### src/rtl/mem_arbiter_pkg.sv
// Shared encodings for the data-RAM arbiter: FSM states, master ids and lock counter width.
package mem_arbiter_pkg;

  typedef enum logic [1:0] {
    S_IDLE = 2'b00,
    S_CPU  = 2'b01,
    S_DBG  = 2'b10
  } state_e;

  localparam logic M_CPU = 1'b0;
  localparam logic M_DBG = 1'b1;

  // Wide enough for the largest allowed lock limit (255).
  localparam int unsigned LOCK_CW = 8;

endpackage

### src/rtl/mem_arbiter_lock_timer.sv
// Saturating count of debug grants taken under dbg_lock; tc_c flags that the limit is reached.
module mem_arbiter_lock_timer
  import mem_arbiter_pkg::*;
#(
  parameter int unsigned MAX_LOCK = 16
) (
  input  logic clk,
  input  logic i_rst,
  input  logic clr,
  input  logic inc,
  output logic tc_c
);

  logic [LOCK_CW-1:0] cnt_q, cnt_d;

  // Clear wins over increment; the count never passes the limit.
  always_comb begin
    cnt_d = cnt_q;
    if (clr) begin
      cnt_d = '0;
    end else if (inc && (cnt_q < LOCK_CW'(MAX_LOCK))) begin
      cnt_d = cnt_q + LOCK_CW'(1);
    end
  end

  always_ff @(posedge clk or posedge i_rst) begin
    if (i_rst) begin
      cnt_q <= '0;
    end else begin
      cnt_q <= cnt_d;
    end
  end

  assign tc_c = (cnt_q >= LOCK_CW'(MAX_LOCK));

endmodule

### src/rtl/mem_arbiter.sv
// Round-robin arbiter sharing the single-port data RAM between the CPU and the debug/loader port,
// with an optional debug bus lock bounded by a grant-count timeout.
module mem_arbiter
  import mem_arbiter_pkg::*;
#(
  parameter int unsigned AW       = 8,
  parameter int unsigned DW       = 8,
  parameter int unsigned MAX_LOCK = 16
) (
  input  logic          clk,
  input  logic          i_rst,
  input  logic          cpu_req,
  input  logic          cpu_we,
  input  logic [AW-1:0] cpu_addr,
  input  logic [DW-1:0] cpu_wdata,
  output logic          cpu_gnt,
  output logic          cpu_rvalid,
  input  logic          dbg_req,
  input  logic          dbg_we,
  input  logic [AW-1:0] dbg_addr,
  input  logic [DW-1:0] dbg_wdata,
  input  logic          dbg_lock,
  output logic          dbg_gnt,
  output logic          dbg_rvalid,
  output logic [DW-1:0] rdata,
  output logic [AW-1:0] mem_addr,
  output logic [DW-1:0] mem_wdata,
  output logic          mem_we,
  input  logic [DW-1:0] mem_rdata,
  output logic          lock_expired
);

  state_e        state_q, state_d;
  logic          last_q, last_d;
  logic [AW-1:0] mem_addr_q, mem_addr_d;
  logic [DW-1:0] mem_wdata_q, mem_wdata_d;
  logic          mem_we_q, mem_we_d;
  logic          cpu_rvalid_q, cpu_rvalid_d;
  logic          dbg_rvalid_q, dbg_rvalid_d;
  logic          lock_expired_q, lock_expired_d;
  logic          lock_tc_c, lock_clr, lock_inc, lock_hold, lock_force;
  logic          cpu_elig, dbg_elig;

  mem_arbiter_lock_timer #(
    .MAX_LOCK(MAX_LOCK)
  ) u_lock_timer (
    .clk  (clk),
    .i_rst(i_rst),
    .clr  (lock_clr),
    .inc  (lock_inc),
    .tc_c (lock_tc_c)
  );

  // Arbitration: the master granted this cycle is never eligible for the next one.
  always_comb begin
    state_d        = S_IDLE;
    last_d         = last_q;
    mem_addr_d     = mem_addr_q;
    mem_wdata_d    = mem_wdata_q;
    mem_we_d       = 1'b0;
    lock_expired_d = 1'b0;

    lock_clr   = !dbg_lock || (state_q == S_CPU);
    lock_inc   = dbg_lock && (state_q == S_DBG);
    lock_hold  = dbg_lock && !lock_tc_c;
    cpu_elig   = cpu_req && (state_q != S_CPU) && !lock_hold;
    dbg_elig   = dbg_req && (state_q != S_DBG);
    lock_force = dbg_lock && lock_tc_c && cpu_elig;

    if (lock_force) begin
      state_d = S_CPU;
    end else if (cpu_elig && dbg_elig) begin
      state_d = (last_q == M_CPU) ? S_DBG : S_CPU;
    end else if (cpu_elig) begin
      state_d = S_CPU;
    end else if (dbg_elig) begin
      state_d = S_DBG;
    end

    // RAM controls are registered so they line up with the grant cycle.
    case (state_d)
      S_CPU: begin
        last_d         = M_CPU;
        mem_addr_d     = cpu_addr;
        mem_wdata_d    = cpu_wdata;
        mem_we_d       = cpu_we;
        lock_expired_d = lock_force;
      end
      S_DBG: begin
        last_d      = M_DBG;
        mem_addr_d  = dbg_addr;
        mem_wdata_d = dbg_wdata;
        mem_we_d    = dbg_we;
      end
      default: ;
    endcase

    cpu_rvalid_d = (state_q == S_CPU) && !mem_we_q;
    dbg_rvalid_d = (state_q == S_DBG) && !mem_we_q;
  end

  always_ff @(posedge clk or posedge i_rst) begin
    if (i_rst) begin
      state_q        <= S_IDLE;
      last_q         <= M_CPU;
      mem_addr_q     <= '0;
      mem_wdata_q    <= '0;
      mem_we_q       <= 1'b0;
      cpu_rvalid_q   <= 1'b0;
      dbg_rvalid_q   <= 1'b0;
      lock_expired_q <= 1'b0;
    end else begin
      state_q        <= state_d;
      last_q         <= last_d;
      mem_addr_q     <= mem_addr_d;
      mem_wdata_q    <= mem_wdata_d;
      mem_we_q       <= mem_we_d;
      cpu_rvalid_q   <= cpu_rvalid_d;
      dbg_rvalid_q   <= dbg_rvalid_d;
      lock_expired_q <= lock_expired_d;
    end
  end

  assign cpu_gnt      = (state_q == S_CPU);
  assign dbg_gnt      = (state_q == S_DBG);
  assign cpu_rvalid   = cpu_rvalid_q;
  assign dbg_rvalid   = dbg_rvalid_q;
  assign mem_addr     = mem_addr_q;
  assign mem_wdata    = mem_wdata_q;
  assign mem_we       = mem_we_q;
  assign lock_expired = lock_expired_q;
  assign rdata        = mem_rdata;

endmodule

### config.mk
export PLATFORM = asap7
export DESIGN_NAME = mem_arbiter
export DESIGN_NICKNAME = d
export VERILOG_FILES = /design/src/rtl/mem_arbiter_pkg.sv /design/src/rtl/mem_arbiter_lock_timer.sv /design/src/rtl/mem_arbiter.sv
export SDC_FILE = /design/constraint.sdc
export NUM_CORES = 1
export LEC_CHECK = 0
export BUFFER_PORTS_ARGS = -buffer_cell BUFx2_ASAP7_75t_R
export CORE_ASPECT_RATIO = 0.5
export CORE_MARGIN = 1.2
export CORE_UTILIZATION = 49
export CORNER = WC
export CTS_BUF_LIST = BUFx4_ASAP7_75t_R
export CTS_CLUSTER_DIAMETER = 5
export DETAILED_ROUTE_END_ITERATION = 7
export PLACE_DENSITY = 0.8
export SLEW_MARGIN = 10
export SYNTH_ARGS = -nofsm -noshare
export SYNTH_HDL_FRONTEND = slang
export SYNTH_SLANG_ARGS = --single-unit
### constraint.sdc
# times in ps, capacitances in fF
create_clock -name clk -period 510 [get_ports clk]
set_clock_uncertainty 15 [all_clocks]
set_input_delay 51 -clock clk [delete_from_list [all_inputs] [get_ports clk]]
set_output_delay 51 -clock clk [all_outputs]
set_load 10 [all_outputs]
==> results.sh, run 1 <==
export IMPL_first_pass_iters=4
export IMPL_cts_sinks=31
export IMPL_num_vias=1798
export IMPL_cts_made_buffers=5
export IMPL_final_common_cell="BUFx2"
export IMPL_ys_warn_count=1
export IMPL_dr_first_iter_drc_count=54
export IMPL_crit_path_frequent_cell="AO221x1"
export IMPL_drive_gt1_frac=0.4904
export IMPL_min_period_ps=489.0
export IMPL_routed_wl_um=483
export IMPL_fill_cells=203
export IMPL_tightest_slew_ps=200.2
export IMPL_cpPeakStageDelay_ps=111
export IMPL_status="completed"
export IMPL_syn_inst=139
export IMPL_min_from="dbg_lock"
export IMPL_drtAntennaViolNets=0
export IMPL_reg2reg_slack_ps=21
export IMPL_fmax_mhz=2045
export IMPL_grtUsageTotal=0.07276
export IMPL_m3_length_um=228
export IMPL_diodes=0
export IMPL_fin_crit_sh=0.9589
export IMPL_hold_viol_final=0
export IMPL_cts_root_buf="BUFx4"
export IMPL_cap_violations=0
export IMPL_start_kind="flip-flop"
export IMPL_dp_cells=250
export IMPL_cellPowerDensity_nw_per_um2=4932
export IMPL_cp_startpoint="u_lock_timer.cnt_q[7]"
export IMPL_cts_tree="built"
export IMPL_ios=77
export IMPL_ys_types=21
export IMPL_ctsResizeCount=0
export IMPL_cp_data_required_time_ps=545
export IMPL_r2r_start="u_lock_timer.cnt_q[7]"
export IMPL_nets=307
export IMPL_wl_m2_um=153
export IMPL_route_m4_wl_um=54
export IMPL_syn_area_um2=21.55
export IMPL_syn_to_final_growth_pct=41.27
export IMPL_path_clk_slew_ps=29
export IMPL_p_leak_uw=0.2777
export IMPL_die_y_um=7.089
export IMPL_yosysTopAreaCell="DFFASRHQNx1"
export IMPL_placement_rows=16
export IMPL_critPathCaptureType="flip-flop"
export IMPL_max_slew_margin_rel=0.3743
export IMPL_die_area_um2=83.49
export IMPL_insertion_delay_ps=77
export IMPL_rsz0062_at_grt="false"
export IMPL_ys_top_cells_by_area="DFFASRHQNx1 (55%), AND3x1 (8.5%), AO221x1 (6.1%)"
export IMPL_coreArea_um2=40.12
export IMPL_critPathKind="reg2reg"
export IMPL_ir_drop_mv=1.851
export IMPL_drc_errors=0
export IMPL_finalMaxSlewViolations=0
export IMPL_crit_arrival_ps=524
export IMPL_grt_pass1_vias=1792
export IMPL_yosys_register_bits=31
export IMPL_htree_levels=2
export IMPL_instances_no_fill=293
export IMPL_clockBufferDepth=2
export IMPL_critPathMaxFanout=18
export IMPL_syn_area_per_cell_um2=0.1550
export IMPL_dp_hpwl_um=347.5
export IMPL_fin_setup_tns_ps=0
export IMPL_die_x_um=11.78
export IMPL_min_path_type="in2reg"
export IMPL_grt_start_max_net_pins=32
export IMPL_setup_violations=0
export IMPL_grt_pass1_wl_um=762
export IMPL_finalWeightedCongestion=0.5503
export IMPL_crit_chain="AND4x2 > AO221x1 > AOI21x1 > AO221x1 > BUFx2"
export IMPL_synth_ff_type="DFFASRHQNx1"
export IMPL_slowest_stage="AOI21x1"
export IMPL_start_util=0.5371
export IMPL_routedWlPerCell_um=1.648
export IMPL_numPortBuffers=60
export IMPL_synthDominantCellAreaShare=0.5453
export IMPL_post_drt_via_cell_ratio=6.137
export IMPL_overflow=0
export IMPL_synth_seq_area_share=0.5453
export IMPL_layout_common_cells="BUFx2 (97), DFFASRHQNx1 (31), TIEHIx1 (31)"
export IMPL_synthArstFlopShare=1.000
per-stage QoR:
stage	setup WS [ps]	total power [µW]	hold WS, ps	instance area (µm²)	utilization
2_1_floorplan	101.7	101.2	36.62	22.86	-
3_3_place_gp	54.93	109.2	67.48	27.16	0.6770
3_5_place_dp	45.77	109.6	67.67	27.16	0.6770
4_1_cts	25.08	149.4	0.9950	29.86	0.7442
5_1_grt	4.376	155.6	3.895	30.44	0.7587
6_report	20.97	150.2	3.373	30.44	0.7587
path summary, 6_finish.rpt:
kind / to / depth (start not counted)
max: mem_addr[6] / 5
min: u_lock_timer.cnt_q[4] / 3
max reg2reg: mem_addr[6] / 5
min reg2reg: u_lock_timer.cnt_q[4] / 1
max in group asynchronous: mem_wdata[5] / 2
min in group asynchronous: mem_wdata[0] / 2
per-layer routing:
layer | GRT usage | share of wire
M7 | 0 | 0
M6 | 0 | 0
M4 | 0.03430 | 0.11
M2 | 0.1368 | 0.32
M5 | 0.04894 | 0.095
M3 | 0.1409 | 0.47
sequential cells by signal (all words and copies together) (netlist names):
name,count
lock_expired,1
u_lock_timer.cnt_q,8
mem_we,1
cpu_rvalid,1
last_q,1
dbg_rvalid,1
mem_wdata,8
state_q,2
mem_addr,8
worst max-delay path: cells and delay by family (launching register included):
| family | cells | cell delay (ps) |
|---|---|---|
| compound gates | 3 | 268 |
| flops | 1 | 99 |
| simple gates | 1 | 45 |
| buf+inv | 1 | 30 |
synthesized netlist by cell type, drive strengths merged, types with 2 or more instances:
cell type,number
AO221,17
AOI21,2
DFFASRHQN,31
OA21,3
OAI21,2
AO21,2
NOR2,5
INV,30
AND3,21
BUF,13
XNOR2,2
AND2,5
cell type report:
type	instances	area, µm²	area share
Multi-Input combinational cell	64	7.261	0.2385
Clock buffer	6	0.6124	0.02011
Tie cell	31	1.356	0.04454
Clock inverter	2	0.1166	0.003831
Inverter	30	1.341	0.04406
Timing Repair Buffer	97	7.071	0.2323
Tap cell	32	0.9331	0.03065
Sequential cell	31	11.75	0.3860
what timing repair did:
item	CTS	global route
hold buffers	27	8
setup buffers	0	0
endpoints found under the hold margin	18	8
report_power, final:
part           switching (µW)  internal, µW
Clock                    18.6          17.3
Combinational            39.7          22.5
Sequential               2.32          49.4
Total                    60.7          89.2
cell families (layout without fill, tap and decap cells):
logic type      count (synthesis)  after routing  synth area share
compound gates                 28             28            0.1779
buf+inv                        43            135            0.1157
other cells                     1             31          0.002030
xor+xnor                        2              2           0.01488
flops                          31             31            0.5453
simple gates                   34             34            0.1441
(Power assumes the default switching activity.)
==> inputs of run 2 (changes only) <==
--- a/config.mk
+++ b/config.mk
@@ -5,16 +5,19 @@
 export SDC_FILE = /design/constraint.sdc
 export NUM_CORES = 1
 export LEC_CHECK = 0
+export ABC_CLOCK_PERIOD_IN_PS = 510
 export BUFFER_PORTS_ARGS = -buffer_cell BUFx2_ASAP7_75t_R
+export CELL_PAD_IN_SITES_DETAIL_PLACEMENT = 1
+export CELL_PAD_IN_SITES_GLOBAL_PLACEMENT = 2
 export CORE_ASPECT_RATIO = 0.5
 export CORE_MARGIN = 1.2
-export CORE_UTILIZATION = 49
+export CORE_UTILIZATION = 31
 export CORNER = WC
 export CTS_BUF_LIST = BUFx4_ASAP7_75t_R
 export CTS_CLUSTER_DIAMETER = 5
 export DETAILED_ROUTE_END_ITERATION = 7
-export PLACE_DENSITY = 0.8
-export SLEW_MARGIN = 10
+export PLACE_DENSITY = 0.81
+export SLEW_MARGIN = 20
 export SYNTH_ARGS = -nofsm -noshare
 export SYNTH_HDL_FRONTEND = slang
 export SYNTH_SLANG_ARGS = --single-unit
==> results.sh, run 2 (synthesis results as in run 1) <==
export IMPL_status="completed"
export IMPL_min_path_type="in2reg"
export IMPL_r2r_cells=5
export IMPL_ir_drop_mv=1.328
export IMPL_fin_crit_sh=0.9143
export IMPL_p_leak_uw=0.2808
export IMPL_crit_family="compound AO/OA/AOI/OAI gates"
export IMPL_routed_wl_um=523
export IMPL_placed_cell_area_um2=27.45
export IMPL_critPathBufInv=1
export IMPL_setup_violations=0
export IMPL_crit_chain="AND4x2 > AO221x1 > OA21x2 > AO221x1 > BUFx2"
export IMPL_first_pass_iters=3
export IMPL_clockBufferDepth=2
export IMPL_finalWeightedCongestion=0.5108
export IMPL_route_m4_wl_um=47
export IMPL_htree_levels=2
export IMPL_max_slew_margin_rel=0.3526
export IMPL_reg2reg_slack_ps=44
export IMPL_hold_viol_final=0
export IMPL_critPathKind="reg2reg"
export IMPL_dp_hpwl_um=366.2
export IMPL_rsz0062_at_grt="false"
export IMPL_dr_first_iter_drc_count=76
export IMPL_critPathMaxFanout=18
export IMPL_nets=308
export IMPL_internal_power_uw=88.72
export IMPL_syn_to_final_growth_pct=42.76
export IMPL_diodes=0
export IMPL_cp_startpoint="u_lock_timer.cnt_q[6]"
export IMPL_placement_rows=21
export IMPL_final_common_cell="BUFx2"
export IMPL_cts_root_buf="BUFx4"
export IMPL_path_clk_slew_ps=28
export IMPL_seqPwrFrac=0.349
export IMPL_num_vias=1761
export IMPL_grtUsageTotal=0.05514
export IMPL_start_kind="flip-flop"
export IMPL_reg2reg_to="mem_wdata[7]"
export IMPL_coreArea_um2=66.44
export IMPL_netSwitchingPower_uw=59.33
export IMPL_r2r_start="u_lock_timer.cnt_q[6]"
export IMPL_die_x_um=14.19
export IMPL_m3_length_um=246
export IMPL_drive_gt1_frac=0.4885
export IMPL_insertion_delay_ps=76
export IMPL_start_util=0.3243
export IMPL_cpPeakStageDelay_ps=95
export IMPL_layout_common_cells="BUFx2 (97), DFFASRHQNx1 (31), TIEHIx1 (31)"
export IMPL_crit_arrival_ps=501
export IMPL_drc_errors=0
export IMPL_ios=77
export IMPL_post_drt_via_cell_ratio=5.831
export IMPL_drtAntennaViolNets=0
export IMPL_routedWlPerCell_um=1.732
export IMPL_overflow=0
export IMPL_min_period_ps=466.3
export IMPL_fin_setup_tns_ps=0
export IMPL_p_sw_frac=0.4000
export IMPL_cts_tree="built"
export IMPL_pwr_share_comb=0.423
export IMPL_grt_pass1_wl_um=794
export IMPL_grt_pass1_vias=1748
export IMPL_fmax_mhz=2145
export IMPL_critPathCaptureType="flip-flop"
export IMPL_cp_depth=5
export IMPL_slowest_stage="DFFASRHQNx1"
export IMPL_die_y_um=8.295
export IMPL_grt_start_max_net_pins=32
export IMPL_stdcell_area_um2=30.76
export IMPL_die_area_um2=117.7
export IMPL_cap_violations=0
export IMPL_crit_path_frequent_cell="AO221x1"
export IMPL_numPortBuffers=60
export IMPL_wl_m2_um=175
export IMPL_cts_sinks=31
export IMPL_tightest_slew_ps=207.2
export IMPL_cellPowerDensity_nw_per_um2=4822
export IMPL_cts_made_buffers=5
export IMPL_clkPwrFrac=0.228
export IMPL_finalMaxSlewViolations=0
export IMPL_cp_data_required_time_ps=544
export IMPL_endpoint="mem_wdata[7]"
==> run 2: area by class of cell <==
| class | count | area [µm²] |
|---|---|---|
| clock buffer | 6 | 0.6124 |
| fill | 472 | 35.68 |
| inverter | 30 | 1.341 |
| multi-input combinational | 64 | 7.261 |
| sequential | 31 | 11.75 |
| tap | 42 | 1.225 |
| tie | 31 | 1.356 |
| timing repair buffer | 98 | 7.217 |
==> run 2: metal layers <==
metal,global-route usage,share of wire
M2,0.1044,0.33
M3,0.1024,0.47
M4,0.02561,0.090
M5,0.04297,0.10
M6,0,0
M7,0,0
==> run 2: timing repair <==
| item | CTS | global route |
|---|---|---|
| setup endpoints to repair | 0 | 3 |
| hold endpoints to repair | 18 | 8 |
| resized for setup | 0 | 0 |
| setup buffers | 0 | 1 |
| hold buffers | 27 | 8 |
==> run 2: worst register-to-register path, stage by stage (launching register included) <==
cell and delay [ps]:
DFFASRHQNx1 95, AND4x2 66, AO221x1 85, OA21x2 90, AO221x1 61, BUFx2 28
==> run 2: power groups by stage <==
stage,combinational [µW],clock [µW],sequential [µW]
detailed placement,57.2,0,52.8
global route,65.5,36.8,52.1
CTS,61.9,34.6,51.8
global placement,57.0,0,52.7
floorplan,48.6,0,52.6
finish,62.8,33.8,51.8
==> run 2: worst min-delay path by stage <==
| stage | from | endpoint | slack, ps | cells past startpoint |
|---|---|---|---|---|
| floorplan | cpu_req | lock_expired | 37 | 1 |
| global placement | cpu_req | lock_expired | 67 | 2 |
| detailed placement | cpu_req | lock_expired | 68 | 2 |
| CTS | dbg_wdata[6] | mem_wdata[6] | 0.2 | 2 |
| global route | cpu_req | lock_expired | 5 | 3 |
| finish | dbg_lock | u_lock_timer.cnt_q[4] | 6 | 3 |
==> run 2: metrics by stage <==
| step | worst slack (ps) | hold WS (ps) | std cells | util | total power (µW) |
|---|---|---|---|---|---|
| floorplan | 101.7 | 36.62 | 169 | - | 101.2 |
| global placement | 46.45 | 67.46 | 260 | 0.4132 | 109.7 |
| detailed placement | 40.06 | 67.73 | 260 | 0.4132 | 110.0 |
| CTS | 21.62 | 0.2394 | 293 | 0.4521 | 148.3 |
| global route | 28.34 | 4.761 | 302 | 0.4630 | 154.3 |
| finish | 43.72 | 5.932 | 302 | 0.4630 | 148.3 |
==> inputs of run 3 (changes only) <==
--- a/config.mk
+++ b/config.mk
@@ -6,16 +6,16 @@
 export NUM_CORES = 1
 export LEC_CHECK = 0
 export ABC_CLOCK_PERIOD_IN_PS = 510
-export BUFFER_PORTS_ARGS = -buffer_cell BUFx2_ASAP7_75t_R
 export CELL_PAD_IN_SITES_DETAIL_PLACEMENT = 1
 export CELL_PAD_IN_SITES_GLOBAL_PLACEMENT = 2
 export CORE_ASPECT_RATIO = 0.5
 export CORE_MARGIN = 1.2
-export CORE_UTILIZATION = 31
+export CORE_UTILIZATION = 40
 export CORNER = WC
 export CTS_BUF_LIST = BUFx4_ASAP7_75t_R
 export CTS_CLUSTER_DIAMETER = 5
 export DETAILED_ROUTE_END_ITERATION = 7
+export DONT_BUFFER_PORTS = 1
 export PLACE_DENSITY = 0.81
 export SLEW_MARGIN = 20
 export SYNTH_ARGS = -nofsm -noshare
==> results.sh, run 3 (synthesis results as in run 1) <==
export IMPL_ios=77
export IMPL_reg2reg_slack_ps=33
export IMPL_finalWeightedCongestion=0.5529
export IMPL_cts_root_buf="BUFx4"
export IMPL_critPathCaptureType="flip-flop"
export IMPL_path_clk_slew_ps=31
export IMPL_drc_errors=0
export IMPL_ir_drop_mv=1.628
export IMPL_min_period_ps=476.8
export IMPL_critPathKind="reg2reg"
export IMPL_drtAntennaViolNets=0
export IMPL_stdcell_area_um2=27.13
export IMPL_die_x_um=12.78
export IMPL_fin_ws_ps=33.23
export IMPL_critPathMaxFanout=18
export IMPL_layout_common_cells="BUFx2 (50), DFFASRHQNx1 (31), TIEHIx1 (31)"
export IMPL_placement_rows=18
export IMPL_htree_levels=2
export IMPL_clockBufferDepth=2
export IMPL_max_slew_margin_rel=0.3306
export IMPL_cts_made_buffers=5
export IMPL_grt_pass1_vias=1705
export IMPL_cts_tree="built"
export IMPL_p_leak_uw=0.2292
export IMPL_cp_data_required_time_ps=543
export IMPL_first_pass_iters=5
export IMPL_crit_arrival_ps=510
export IMPL_grtUsageTotal=0.06511
export IMPL_dp_hpwl_um=329.2
export IMPL_die_area_um2=97.00
export IMPL_finish_utilization=0.5413
export IMPL_pre_cts_ws_ps=68.10
export IMPL_cellPowerDensity_nw_per_um2=5295
export IMPL_dr_first_iter_drc_count=82
export IMPL_placed_cell_area_um2=22.83
export IMPL_min_path_type="in2reg"
export IMPL_num_vias=1626
export IMPL_overflow=0
export IMPL_grt_pass1_wl_um=807
export IMPL_die_y_um=7.590
export IMPL_post_drt_via_cell_ratio=6.504
export IMPL_start_util=0.4299
export IMPL_status="completed"
export IMPL_coreArea_um2=50.13
export IMPL_start_kind="flip-flop"
export IMPL_fin_crit_sh=0.9349
export IMPL_syn_to_final_growth_pct=25.91
export IMPL_diodes=0
export IMPL_rsz0062_at_grt="false"
export IMPL_cts_sinks=31
export IMPL_routed_wl_um=502
export IMPL_fin_setup_tns_ps=0
export IMPL_fmax_mhz=2097
export IMPL_fill_cells=366
export IMPL_cap_violations=0
export IMPL_hold_viol_final=0
export IMPL_setup_violations=0
export IMPL_grt_start_max_net_pins=32
export IMPL_tightest_slew_ps=214.2
export IMPL_finalMaxSlewViolations=0
export IMPL_hold_slack_ps=2.743
export IMPL_insertion_delay_ps=77
export IMPL_final_common_cell="BUFx2"
export IMPL_nets=260
export IMPL_drive_gt1_frac=0.3785
export IMPL_numPortBuffers=0
export IMPL_routedWlPerCell_um=2.008
==> run 3: metal layers <==
layer  wire length (µm)  global-route usage  vias to the layer above
M6                    0                   0                        0
M4                   55             0.03298                       61
M5                   47             0.03814                        0
M1                    -                   -                      580
M2                  169              0.1224                      859
M3                  230              0.1284                      126
M7                    0                   0                        -
==> run 3: path summary, 6_finish.rpt <==
check | to | startpoint | depth (start not counted)
max | mem_wdata[6] | state_q[0] | 5
max reg2reg | mem_wdata[6] | state_q[0] | 5
min in group asynchronous | u_lock_timer.cnt_q[0] | i_rst | 2
max in group asynchronous | mem_wdata[7] | i_rst | 2
min reg2reg | u_lock_timer.cnt_q[4] | u_lock_timer.cnt_q[4] | 1
min | mem_wdata[0] | dbg_wdata[0] | 2
==> run 3: timing repair <==
item / in CTS / in global routing
resized for setup: 0 / 0
hold endpoints to repair: 58 / 1
endpoints found under the setup margin: 0 / 0
hold buffers: 48 / 1
setup buffers: 0 / 0
==> run 3: area by class of cell <==
class / count / area (µm²) / area share
inverters: 30 / 1.341 / 0.04944
clock inverters: 2 / 0.1166 / 0.004299
repair buffers: 50 / 3.645 / 0.1343
clock buffers: 6 / 0.6124 / 0.02257
multi-input cells: 64 / 7.261 / 0.2676
flip-flops and latches: 31 / 11.75 / 0.4331
well taps: 36 / 1.050 / 0.03869
tie cells: 31 / 1.356 / 0.04997
==> run 3: where the power goes <==
part / internal [µW] / switching (µW)
clock network: 17.3 / 18.9
logic: 17.2 / 38.2
registers: 49.4 / 2.45
==> run 3: worst max-delay path, cell delays in order (launching register included) <==
cell,delay [ps]
DFFASRHQNx1,123
INVx2,35
AO221x1,64
AOI21x1,97
AO221x2,82
BUFx2,28
==> run 3: stage by stage <==
step	instances	total power, µW
2_1_floorplan	169	101.2
3_3_place_gp	193	99.24
3_5_place_dp	193	99.63
4_1_cts	249	144.0
5_1_grt	250	148.9
6_report	250	143.7
